==> src/rtl/light_phase_scheduler.sv <==
// Intersection phase scheduler: tick prescaler, phase FSM, request latches and registered lamp drive.
// Define PREEMPT_EN to add the emergency main-road preemption input.
//
// state  | meaning
// MAIN_G | main road green, side red; holds past MAIN_MIN until a request is pending
// MAIN_Y | main road yellow; picks SIDE_G, WALK or MAIN_G at exit
// SIDE_G | side road green; one SIDE_TIME extension while sensor stays high
// SIDE_Y | side road yellow, then back to MAIN_G
// WALK   | both roads red, pedestrian walk lamp on
module light_phase_scheduler #(
   parameter int TICK_DIV  = 25000000,
   parameter int MAIN_MIN  = 10,
   parameter int SIDE_TIME = 5,
   parameter int WALK_TIME = 6,
   parameter int YEL_TIME  = 2
) (
   input  logic       clk,
   input  logic       rst,
   input  logic       sensor,
   input  logic       walk_button,
`ifdef PREEMPT_EN
   input  logic       preempt,
`endif
   output logic       main_green,
   output logic       main_yellow,
   output logic       main_red,
   output logic       side_green,
   output logic       side_yellow,
   output logic       side_red,
   output logic       walk_light,
   output logic       tick,
   output logic [2:0] phase
);

   localparam int T_A   = (MAIN_MIN > SIDE_TIME) ? MAIN_MIN : SIDE_TIME;
   localparam int T_B   = (WALK_TIME > YEL_TIME) ? WALK_TIME : YEL_TIME;
   localparam int T_MAX = (T_A > T_B) ? T_A : T_B;
   localparam int TW    = $clog2(T_MAX + 1);
   localparam int CW    = $clog2(TICK_DIV);

   localparam logic [CW-1:0] CNT_LAST = CW'(TICK_DIV - 1);
   localparam logic [CW-1:0] CNT_PRE  = CW'(TICK_DIV - 2);
   localparam logic [TW-1:0] T_MAIN   = TW'(MAIN_MIN);
   localparam logic [TW-1:0] T_SIDE   = TW'(SIDE_TIME);
   localparam logic [TW-1:0] T_WALK   = TW'(WALK_TIME);
   localparam logic [TW-1:0] T_YEL    = TW'(YEL_TIME);
   localparam logic [TW-1:0] T_ONE    = TW'(1);

   // lamp vector order: main g/y/r, side g/y/r, walk
   localparam logic [6:0] LAMPS_RST = 7'b100_001_0;

   typedef enum logic [2:0] {
      MAIN_G = 3'd0,
      MAIN_Y = 3'd1,
      SIDE_G = 3'd2,
      SIDE_Y = 3'd3,
      WALK   = 3'd4
   } state_t;

   state_t        state, state_d;
   logic [TW-1:0] timer, timer_d;
   logic [CW-1:0] cnt;
   logic          ext_used, ext_d;
   logic          last_walk, last_d;
   logic          side_req, walk_req;
   logic          enter_side, enter_walk;
   logic          expire;
   logic          pre;
   logic [6:0]    lamps_d;

`ifdef PREEMPT_EN
   assign pre = preempt;
`else
   assign pre = 1'b0;
`endif

   // tick is registered one count early so it is high exactly while cnt == TICK_DIV-1
   always_ff @(posedge clk or posedge rst) begin
      if (rst) begin
         cnt  <= '0;
         tick <= 1'b0;
      end else begin
         cnt  <= (cnt == CNT_LAST) ? '0 : cnt + 1'b1;
         tick <= (cnt == CNT_PRE);
      end
   end

   always_ff @(posedge clk or posedge rst) begin
      if (rst) begin
         state     <= MAIN_G;
         timer     <= T_MAIN;
         ext_used  <= 1'b0;
         last_walk <= 1'b1;
         side_req  <= 1'b0;
         walk_req  <= 1'b0;
         {main_green, main_yellow, main_red, side_green, side_yellow, side_red, walk_light} <= LAMPS_RST;
      end else begin
         state     <= state_d;
         timer     <= timer_d;
         ext_used  <= ext_d;
         last_walk <= last_d;
         side_req  <= sensor | (side_req & ~enter_side);
         walk_req  <= walk_button | (walk_req & ~enter_walk);
         {main_green, main_yellow, main_red, side_green, side_yellow, side_red, walk_light} <= lamps_d;
      end
   end

   always_comb begin
      state_d = state;
      timer_d = timer;
      ext_d   = ext_used;
      last_d  = last_walk;
      expire  = tick && (timer == T_ONE);
      case (state)
         MAIN_G: begin
            // past the minimum the timer parks at 1 until a request shows up
            if (tick && (timer != T_ONE)) begin
               timer_d = timer - 1'b1;
            end else if (expire && (side_req || walk_req) && !pre) begin
               state_d = MAIN_Y;
               timer_d = T_YEL;
            end
         end
         MAIN_Y: begin
            if (expire) begin
               if (pre || !(side_req || walk_req)) begin
                  state_d = MAIN_G;
                  timer_d = T_MAIN;
               end else if (side_req && (!walk_req || last_walk)) begin
                  state_d = SIDE_G;
                  timer_d = T_SIDE;
                  ext_d   = 1'b0;
                  last_d  = 1'b0;
               end else begin
                  state_d = WALK;
                  timer_d = T_WALK;
                  last_d  = 1'b1;
               end
            end else if (tick) begin
               timer_d = timer - 1'b1;
            end
         end
         SIDE_G: begin
            if (pre) begin
               state_d = SIDE_Y;
               timer_d = T_YEL;
            end else if (expire) begin
               if (sensor && !ext_used) begin
                  timer_d = T_SIDE;
                  ext_d   = 1'b1;
               end else begin
                  state_d = SIDE_Y;
                  timer_d = T_YEL;
               end
            end else if (tick) begin
               timer_d = timer - 1'b1;
            end
         end
         SIDE_Y: begin
            if (expire) begin
               state_d = MAIN_G;
               timer_d = T_MAIN;
            end else if (tick) begin
               timer_d = timer - 1'b1;
            end
         end
         WALK: begin
            if (pre || expire) begin
               state_d = MAIN_G;
               timer_d = T_MAIN;
            end else if (tick) begin
               timer_d = timer - 1'b1;
            end
         end
         default: begin
            state_d = MAIN_G;
            timer_d = T_MAIN;
         end
      endcase

      enter_side = (state_d == SIDE_G) && (state != SIDE_G);
      enter_walk = (state_d == WALK) && (state != WALK);

      // lamps follow the next state so they change on the same edge as the phase
      case (state_d)
         MAIN_G:  lamps_d = 7'b100_001_0;
         MAIN_Y:  lamps_d = 7'b010_001_0;
         SIDE_G:  lamps_d = 7'b001_100_0;
         SIDE_Y:  lamps_d = 7'b001_010_0;
         WALK:    lamps_d = 7'b001_001_1;
         default: lamps_d = LAMPS_RST;
      endcase
   end

   assign phase = state;

endmodule

==> config.mk <==
export PLATFORM = asap7
export DESIGN_NAME = light_phase_scheduler
export DESIGN_NICKNAME = d
export VERILOG_FILES = /design/src/rtl/light_phase_scheduler.sv
export SDC_FILE = /design/constraint.sdc
export NUM_CORES = 1
export LEC_CHECK = 0
export BUFFER_PORTS_ARGS = -buffer_cell BUFx2_ASAP7_75t_R
export CORE_MARGIN = 1
export CORE_UTILIZATION = 34
export CORNER = TC
export CTS_CLUSTER_SIZE = 14
export DETAILED_ROUTE_END_ITERATION = 16
export PLACE_DENSITY = 0.64
export SLEW_MARGIN = 5
export SYNTH_ARGS = -nofsm -noshare
export SYNTH_HDL_FRONTEND = slang
export SYNTH_SLANG_ARGS = --single-unit
export TNS_END_PERCENT = 10
==> constraint.sdc <==
# times in ps, capacitances in fF
create_clock -name clk -period 335 [get_ports clk]
set_input_delay 33.5 -clock clk [delete_from_list [all_inputs] [get_ports clk]]
set_output_delay 33.5 -clock clk [all_outputs]
set_load 0.5 [all_outputs]
==> impl_metrics.csv, run 1 <==
group,metric,value,unit
worst_setup_path,path_class,"register to register",
floorplanning,num_io_pins,15,
min_path,worst_hold_path_type,"input pin to async pin",
worst_setup_path,crit_start,"cnt[19]",
grt,grt.m3_usage,0.0972,
placed_design,io_buffers,14,
clocking,cts_resized,0,
cells_and_area,areaGrowthSynthToFinish,19.9,%
sta,worst_pin_slew,131,ps
yosys,synth-seq-area-share,0.502,
sta,setup_slack,5.49,ps
sta,fmax,3030,MHz
floorplanning,fp.dieH,11.8,um
floorplanning,core.rowCount,35,
yosys,async_flop_share,1.00,
cells_and_area,antenna_cells,0,
sta,setup_violations,0,
clocking,cts_made_buffers,5,
grt,grt_max_degree,30,
sta,fin_crit_sh,0.984,
clocking,cts_tree,"done",
yosys,synth_compound_area_frac,0.136,
route,drtPass1Iterations,4,
grt,use_m4,0.0164,
worst_setup_path,start_kind,"register",
cells_and_area,layout_common_cells,"43 x DFFASRHQNx1, 43 x TIEHIx1, 25 x INVx1",
clocking,clockBufferDepth,2,
yosys,netlist_area,32.5,um2
floorplanning,core,91.9,um2
worst_setup_path,arrival,386,ps
flow_run,drv_cap,0,
route,routed_wl,526,um
floorplanning,design.die.area,139,um2
yosys,synth_top_area_frac,0.502,
grt,gr-total-overflow,0,
yosys,ys.flop_type,"DFFASRHQNx1",
placed_design,gp_congestion,0.541,
yosys,synth_top_cell_by_area,"DFFASRHQNx1",
cells_and_area,nFillCells,476,
sta,totalNegativeSetupSlack,0,ps
power_and_ir_drop,irDropWorstVdd,1.98,mV
sta,slew_headroom,0.590,
floorplanning,chipWidth,11.8,um
clocking,cts_setup_buffers,0,
yosys,netlist_instances,216,
clocking,path_clk_slew,39,ps
sta,hold_viol,0,
sta,fin_skew,6.20,ps
route,num_vias,2138,
yosys,synthSimpleGateAreaFrac,0.242,
grt,grt_pass1_wl,910,um
route,drc,0,
route,drtIter0Drc,48,
worst_setup_path,r2r-start,"cnt[19]",
clocking,clk_latency,56,ps
sta,rsz0062_at_grt,"no",
sta,period_needed,330,ps
route,wl_per_cell,1.47,um
power_and_ir_drop,power_density,4650,nW/um2
grt,top_usage_layer,"M2",
clocking,cts.sinks,43,
sta,slew_violations,0,
worst_setup_path,cp.required,391,ps
route,drtAntennaViolNets,0,
power_and_ir_drop,p_leak,30.9,nW
yosys,ys_seq_elements,43,
worst_setup_path,end_kind,"register",
grt,use_m2,0.120,
placed_design,dpl_worst_slack,15.5,ps
yosys,synth_cell_types,25,
yosys,synth_comb_area_leader,"simple AND/OR/NAND/NOR gates",
clocking,cts_max_level,2,
worst_setup_path,critPathMaxFanout,12,
yosys,syn_area_per_cell,0.150,um2
grt,grt_pass1_vias,1997,
outcome,outcome,"finished clean",
yosys,synthAdderAreaFrac,0,
cells_and_area,drive_gt1_frac,0.277,
yosys,synthTopCellsByArea,"DFFASRHQNx1 50%, OAI21x1 4.3%, XOR2x2 4.0%, AND3x1 3.8%, INVx1 3.5%",
placed_design,dpl.hpwl,405,um
clocking,hold_buffers,2,
grt,grt_usage,0.0501,
clocking,cts_root_buf,"BUFx2",
yosys,ys.warnings.count,1,
cells_and_area,final_nets,292,
yosys,synthXorXnorAreaFrac,0.0593,
floorplanning,initial_core_util,0.353,
route,drt-vias-per-instance,5.96,
[per-stage QoR]
stage	cells	utilization	hold slack, ps	area [um2]	total power [mW]
after floorplan	258	-	35.9	34.3	0.102
after global placement	349	0.414	55.9	38.1	0.103
after detailed placement	349	0.414	56.0	38.1	0.103
after CTS	359	0.424	0.854	38.9	0.183
after global routing	359	0.424	1.25	38.9	0.189
final	359	0.424	0.286	38.9	0.181
[cell type report]
type,count,area (um2),share of cell area
Clock buffer,7,0.642,0.0165
Clock inverter,1,0.0875,0.00225
Inverter,26,1.15,0.0296
Multi-Input combinational cell,136,14.2,0.364
Sequential cell,43,16.3,0.419
Tap cell,70,2.04,0.0524
Tie cell,43,1.88,0.0483
Timing Repair Buffer,33,2.65,0.0681
[cells in the mapped netlist, types with 6 or more instances]
cell         instances
AND2x2              12
AO21x1              10
OR4x1               11
XOR2x2               8
NOR2x1               7
NAND2x1             12
INVx1               26
OR3x1               10
AND3x1              14
OAI21x1             12
DFFASRHQNx1         43
BUFx2                9
AOI21x1              6
OR2x2                6
[where the power goes]
| part | switching, mW | internal [mW] |
|---|---|---|
| sequential | 0 | 0.0919 |
| combinational | 0.00701 | 0.00109 |
| clock | 0.0490 | 0.0320 |
| total | 0.0560 | 0.125 |
[worst max-delay path, stage by stage (launching register included)]
cell and delay [ps]:
DFFASRHQNx1 75, OR3x1 41, OR3x1 35, OR5x1 52
OR4x1 67, OA211x2 58
[registers in the layout, indices dropped and copies added, names as in the netlist]
signal and cells:
cnt 25, timer 4, phase 3, ext_used 1, last_walk 1, main_green 1, main_red 1, main_yellow 1
side_green 1, side_red 1, side_req 1, side_yellow 1, tick 1, walk_req 1
[routing by layer]
layer	wire length, um	part of all wire
M7	0	0
M5	7	0.013
M4	40	0.076
M3	254	0.48
M6	0	0
M2	223	0.42
[final timing paths]
check / cells after the start / slack (ps) / end
setup / recovery: 5 / 5 / cnt[19]
hold / removal: 2 / 0.3 / cnt[17]
setup reg to reg: 5 / 5 / cnt[19]
hold reg to reg: 1 / 62 / walk_req
max in group asynchronous: 3 / 244 / cnt[11]
min in group clk: 4 / 6 / walk_req
[cells by family after synthesis]
family	Yosys count
xor+xnor	12
simple gates	84
buf+inv	36
other cells	1
flops	43
compound gates	40
(Power assumes the default switching activity.)
==> inputs of run 2 (changes only) <==
Settings changed: PLACE_DENSITY 0.64 to 0.62.
Clock period 335 ps to 340 ps, I/O delays scaled along.
==> impl_metrics.csv, run 2 (synthesized netlist as in run 1, its figures left out) <==
group,metric,value,unit
worst_setup_path,max_stage_delay,75,ps
power_and_ir_drop,power_frac_clock,0.454,
sta,fin_crit_sh,0.951,
min_path,worst_hold_path_type,"input pin to register",
grt,grt_usage,0.0504,
floorplanning,initial_core_util,0.353,
sta,fin_hold_ws,6.15,ps
route,num_vias,2155,
route,drt-vias-per-instance,5.99,
grt,gr-total-overflow,0,
sta,setup_violations,0,
cells_and_area,areaGrowthSynthToFinish,20.2,%
placed_design,io_buffers,14,
clocking,clk_latency,56,ps
floorplanning,fp.dieH,11.8,um
power_and_ir_drop,swShare,0.325,
worst_setup_path,cp.required,394,ps
floorplanning,design.die.area,139,um2
sta,hold_viol,0,
power_and_ir_drop,p_comb_frac,0.046,
worst_setup_path,arrival,377,ps
cells_and_area,final_nets,293,
route,drtIter0Drc,73,
power_and_ir_drop,power_density,4640,nW/um2
floorplanning,core.rowCount,35,
worst_setup_path,critPathMaxFanout,12,
sta,fin_skew,7.06,ps
sta,totalNegativeSetupSlack,0,ps
route,routed_wl,541,um
cells_and_area,layout_common_cells,"43 x DFFASRHQNx1, 43 x TIEHIx1, 25 x INVx1",
clocking,path_clk_slew,43,ps
worst_setup_path,path_class,"register to register",
cells_and_area,drive_gt1_frac,0.279,
cells_and_area,regMostFlops,"cnt",
power_and_ir_drop,switchingPower,0.0588,mW
clocking,cts_root_buf,"BUFx2",
route,drtPass1Iterations,4,
placed_design,dpl.hpwl,416,um
sta,worst_pin_slew,102,ps
sta,slew_violations,0,
cells_and_area,finalInstanceArea,39.0,um2
grt,grt_pass1_wl,907,um
cells_and_area,largest_reg_flops,25,
clocking,cts_max_level,2,
sta,rsz0062_at_grt,"no",
worst_setup_path,end_kind,"register",
worst_setup_path,path_cells,"OR3x1 > OR3x1 > OR5x1 > OR4x1 > OA211x2",
route,wl_per_cell,1.50,um
route,drtAntennaViolNets,0,
placed_design,dpl_cell_area,38.1,um2
grt,grt_max_degree,24,
route,drc,0,
worst_setup_path,cpMostUsedCell,"OR3x1",
sta,fmax,3090,MHz
clocking,cts.sinks,43,
power_and_ir_drop,p_leak,31.0,nW
floorplanning,chipWidth,11.8,um
grt,grt_pass1_vias,1926,
power_and_ir_drop,sequentialPowerShare,0.500,
floorplanning,core,91.9,um2
clocking,cts_made_buffers,5,
sta,slew_headroom,0.680,
floorplanning,num_io_pins,15,
placed_design,gp_congestion,0.518,
power_and_ir_drop,irDropWorstVdd,1.54,mV
power_and_ir_drop,internal_power,0.122,mW
flow_run,drv_cap,0,
clocking,clockBufferDepth,2,
cells_and_area,antenna_cells,0,
outcome,outcome,"finished clean",
clocking,cts_tree,"done",
worst_setup_path,start_kind,"register",
worst_setup_path,cpMaxStageDelayCell,"DFFASRHQNx1",
sta,period_needed,323,ps
[run 2: cell types whose count changed in the layout (fill, tap and decap cells not counted), sizes merged]
cell | before | now
INV | 27 | 28
[run 2: path summary, 6_finish.rpt]
kind	from	endpoint	slack, ps	depth (start not counted)
min in group asynchronous	rst	main_yellow	8	3
max in group asynchronous	rst	walk_req	232	4
worst min-delay path	walk_button	walk_req	6	4
worst max register to register	cnt[19]	cnt[14]	17	5
worst min register to register	walk_req	walk_req	65	1
worst max-delay path	cnt[19]	cnt[14]	17	5
[run 2: layout make-up]
| cell class | count | area (um2) |
|---|---|---|
| Clock buffer | 6 | 0.569 |
| Clock inverter | 2 | 0.175 |
| Fill cell | 456 | 52.8 |
| Inverter | 26 | 1.15 |
| Multi-Input combinational cell | 136 | 14.2 |
| Sequential cell | 43 | 16.3 |
| Tap cell | 70 | 2.04 |
| Tie cell | 43 | 1.88 |
| Timing Repair Buffer | 34 | 2.73 |
[run 2: stage by stage]
stage	util	worst slack (ps)	cells	power, mW
after floorplan	-	8.72	258	0.100
after global placement	0.414	22.3	349	0.102
after detailed placement	0.414	21.6	349	0.102
after CTS	0.425	16.5	360	0.183
after global routing	0.425	6.63	360	0.187
final	0.425	16.6	360	0.181
[run 2: critical path, delay by kind of cell (launching register included)]
family | cells | cell delay [ps]
AO/OA/AOI/OAI | 1 | 54
AND/OR/NAND/NOR | 4 | 190
flip-flops | 1 | 75
[run 2: what timing repair did]
| item | CTS | global route |
|---|---|---|
| hold buffers | 3 | 0 |
| hold endpoints to repair | 17 | 0 |
| gates resized for setup | 0 | 0 |
| setup buffers | 0 | 0 |
[run 2: routing by layer]
metal,GRT usage,wire length (um)
M7,0,0
M6,0,0
M5,0.00998,5
M4,0.0167,37
M3,0.100,267
M2,0.119,230
[run 2: power groups by stage]
stage                     Clock (mW)  Combinational (mW)  Sequential, mW
after floorplan                    0             0.00594          0.0942
final                         0.0823             0.00830          0.0905
after global routing          0.0876             0.00916          0.0904
after detailed placement           0             0.00770          0.0941
after CTS                     0.0845             0.00828          0.0905
after global placement             0             0.00761          0.0941
==> inputs of run 3 (changes only) <==
Settings changed: ABC_AREA set to 1, PLACE_DENSITY 0.62 to 0.61.
==> impl_metrics.csv, run 3 <==
group,metric,value,unit
worst_setup_path,end_kind,"register",
worst_setup_path,max_stage_delay,99,ps
yosys,synth_comb_area_leader,"simple AND/OR/NAND/NOR gates",
route,drc,0,
sta,rsz0062_at_grt,"no",
worst_setup_path,cp.required,383,ps
clocking,cts_tree,"done",
placed_design,io_buffers,14,
yosys,synthXorXnorAreaFrac,0.0481,
worst_setup_path,cpMaxStageDelayCell,"DFFASRHQNx1",
min_path,hold_start,"walk_button",
cells_and_area,layout.cells.non_filler,459,
clocking,cts_root_buf,"BUFx4",
cells_and_area,multi_input_area,24.2,um2
yosys,synthTopCellsByArea,"DFFASRHQNx1 37%, NAND2x1 9.6%, NOR2x1 8.8%, AOI21x1 5.6%, OAI21x1 5.3%",
placed_design,dpl.hpwl,549,um
sta,hold_viol,0,
yosys,ys_seq_elements,43,
route,routedLengthm2,289,um
route,drtAntennaViolNets,0,
cells_and_area,areaGrowthSynthToFinish,13.2,%
floorplanning,chipWidth,13.3,um
sta,fin_hold_ws,5.61,ps
worst_setup_path,reg2reg_slack,64,ps
floorplanning,num_io_pins,15,
power_and_ir_drop,p_leak,37.7,nW
worst_setup_path,reg2reg_depth,8,
yosys,synthSimpleGateAreaFrac,0.377,
route,drtIter0Drc,65,
yosys,synth_compound_area_frac,0.129,
worst_setup_path,start_kind,"register",
clocking,cts.sinks,43,
worst_setup_path,path_cells,"NOR2x1 > NAND2x1 > NOR2x1 > NAND2x2 > INVx3 > NAND2x2 > OAI21x1 > NOR2x1",
clocking,cts_made_buffers,5,
min_path,min_path_cells,3,
yosys,synthAdderAreaFrac,0,
cells_and_area,final_nets,380,
min_path,worst_hold_path_type,"input pin to register",
sta,fin_skew,4.36,ps
yosys,ys.flop_type,"DFFASRHQNx1",
placed_design,dpl_worst_slack,64.3,ps
flow_run,drv_cap,0,
cells_and_area,largest_reg_flops,25,
worst_setup_path,r2r-start,"cnt[7]",
yosys,synth_top_cell_by_area,"DFFASRHQNx1",
cells_and_area,final_common_cell,"NAND2x1",
worst_setup_path,path_class,"register to register",
worst_setup_path,cpMostUsedCell,"NOR2x1",
sta,worst_pin_slew,108,ps
yosys,synth-seq-area-share,0.373,
clocking,clk_latency,60,ps
floorplanning,core,125,um2
route,drtPass1Iterations,3,
route,routed-wl-m3,345,um
floorplanning,initial_core_util,0.350,
sta,fin_crit_sh,0.813,
worst_setup_path,critPathMaxFanout,7,
grt,grt_pass1_vias,2479,
route,wl_m4,38,um
grt,gr-total-overflow,0,
floorplanning,design.die.area,178,um2
cells_and_area,regMostFlops,"cnt",
yosys,syn_area_per_cell,0.139,um2
sta,setup_slack,63.7,ps
power_and_ir_drop,irDropWorstVdd,2.63,mV
sta,setup_violations,0,
power_and_ir_drop,power_density,3930,nW/um2
cells_and_area,layout_common_cells,"48 x NAND2x1, 44 x NOR2x1, 43 x DFFASRHQNx1, 43 x TIEHIx1, 36 x INVx1",
route,drt-vias-per-instance,5.61,
sta,totalNegativeSetupSlack,0,ps
clocking,clockBufferDepth,2,
clocking,cts_max_level,2,
yosys,async_flop_share,1.00,
yosys,netlist_instances,314,
sta,fmax,3620,MHz
cells_and_area,antenna_cells,0,
yosys,synth_commonest_cells,"48 x NAND2x1, 44 x NOR2x1, 43 x DFFASRHQNx1",
yosys,synth_top_area_frac,0.373,
yosys,synthMostInstantiatedCell,"NAND2x1",
route,routed_wl,686,um
yosys,netlist_area,43.7,um2
placed_design,dp_cells,447,
min_path,holdPathEnd,"walk_req",
cells_and_area,seq_area,16.3,um2
sta,period_needed,276,ps
cells_and_area,drive_gt1_frac,0.231,
grt,grt_pass1_wl,1.18,mm
sta,slew_headroom,0.664,
route,wl_per_cell,1.49,um
route,num_vias,2577,
clocking,cts_resized,0,
worst_setup_path,arrival,319,ps
outcome,outcome,"finished clean",
floorplanning,core.rowCount,41,
cells_and_area,nFillCells,626,
clocking,hold_buffers,4,
floorplanning,fp.dieH,13.3,um
yosys,ys.warnings.count,1,
worst_setup_path,r2r_end,"cnt[14]",
clocking,cts_setup_buffers,0,
grt,grt_max_degree,29,
sta,slew_violations,0,
power_and_ir_drop,p_total,0.194,mW
yosys,synth_cell_types,33,
placed_design,gp_congestion,0.529,
grt,grt_usage,0.0517,
clocking,path_clk_slew,30,ps
-- run 3: per-layer routing --
| layer | vias to the layer above | GRT usage | share of wire |
|---|---|---|---|
| M4 | 14 | 0.0159 | 0.055 |
| M6 | 0 | 0 | 0 |
| M5 | 0 | 0.0141 | 0.017 |
| M2 | 1436 | 0.120 | 0.42 |
| M3 | 80 | 0.103 | 0.50 |
| M1 | 1047 | - | - |
| M7 | - | 0 | 0 |
-- run 3: logic make-up (layout without fill, tap and decap cells) --
logic type,count (synthesis),count (layout)
buffers and inverters,53,74
flip-flops,43,43
AO/OA/AOI/OAI,49,49
AND/OR/NAND/NOR,155,155
other,1,43
XOR/XNOR,13,13
-- run 3: worst max-delay path by stage --
stage            from       to  slack (ps)  depth (start not counted)
2_1_floorplan  cnt[0]  cnt[15]          89                          7
3_3_place_gp   cnt[6]  cnt[12]          68                          6
3_5_place_dp   cnt[6]  cnt[12]          64                          6
4_1_cts        cnt[6]  cnt[12]          64                          6
5_1_grt        cnt[6]  cnt[12]          53                          6
6_report       cnt[7]  cnt[14]          64                          8
-- run 3: report_power, final --
part,leakage [nW],switching (mW),internal [mW]
sequential,6.79,0.0000000000000000168,0.0920
clock,1.06,0.0604,0.0332
combinational,29.8,0.00715,0.00149
-- run 3: stage by stage --
stage | utilization | cell area [um2]
after floorplan | - | 45.5
after global placement | 0.386 | 48.3
after detailed placement | 0.386 | 48.3
after CTS | 0.396 | 49.4
after global routing | 0.396 | 49.4
final | 0.396 | 49.4
-- run 3: area by class of cell --
class,instances,share of cell area
Multi-Input combinational cell,217,0.489
Sequential cell,43,0.330
Tap cell,82,0.0484
Inverter,46,0.0469
Tie cell,43,0.0381
Timing Repair Buffer,20,0.0301
Clock buffer,5,0.0103
Clock inverter,3,0.00708
-- run 3: worst max-delay path, delay by kind of cell, from the launching register on --
family,cells,cell delay [ps]
buffers and inverters,1,17
DFF,1,99
and+or+nand+nor,6,127
AOI/OAI and AO/OA,1,15
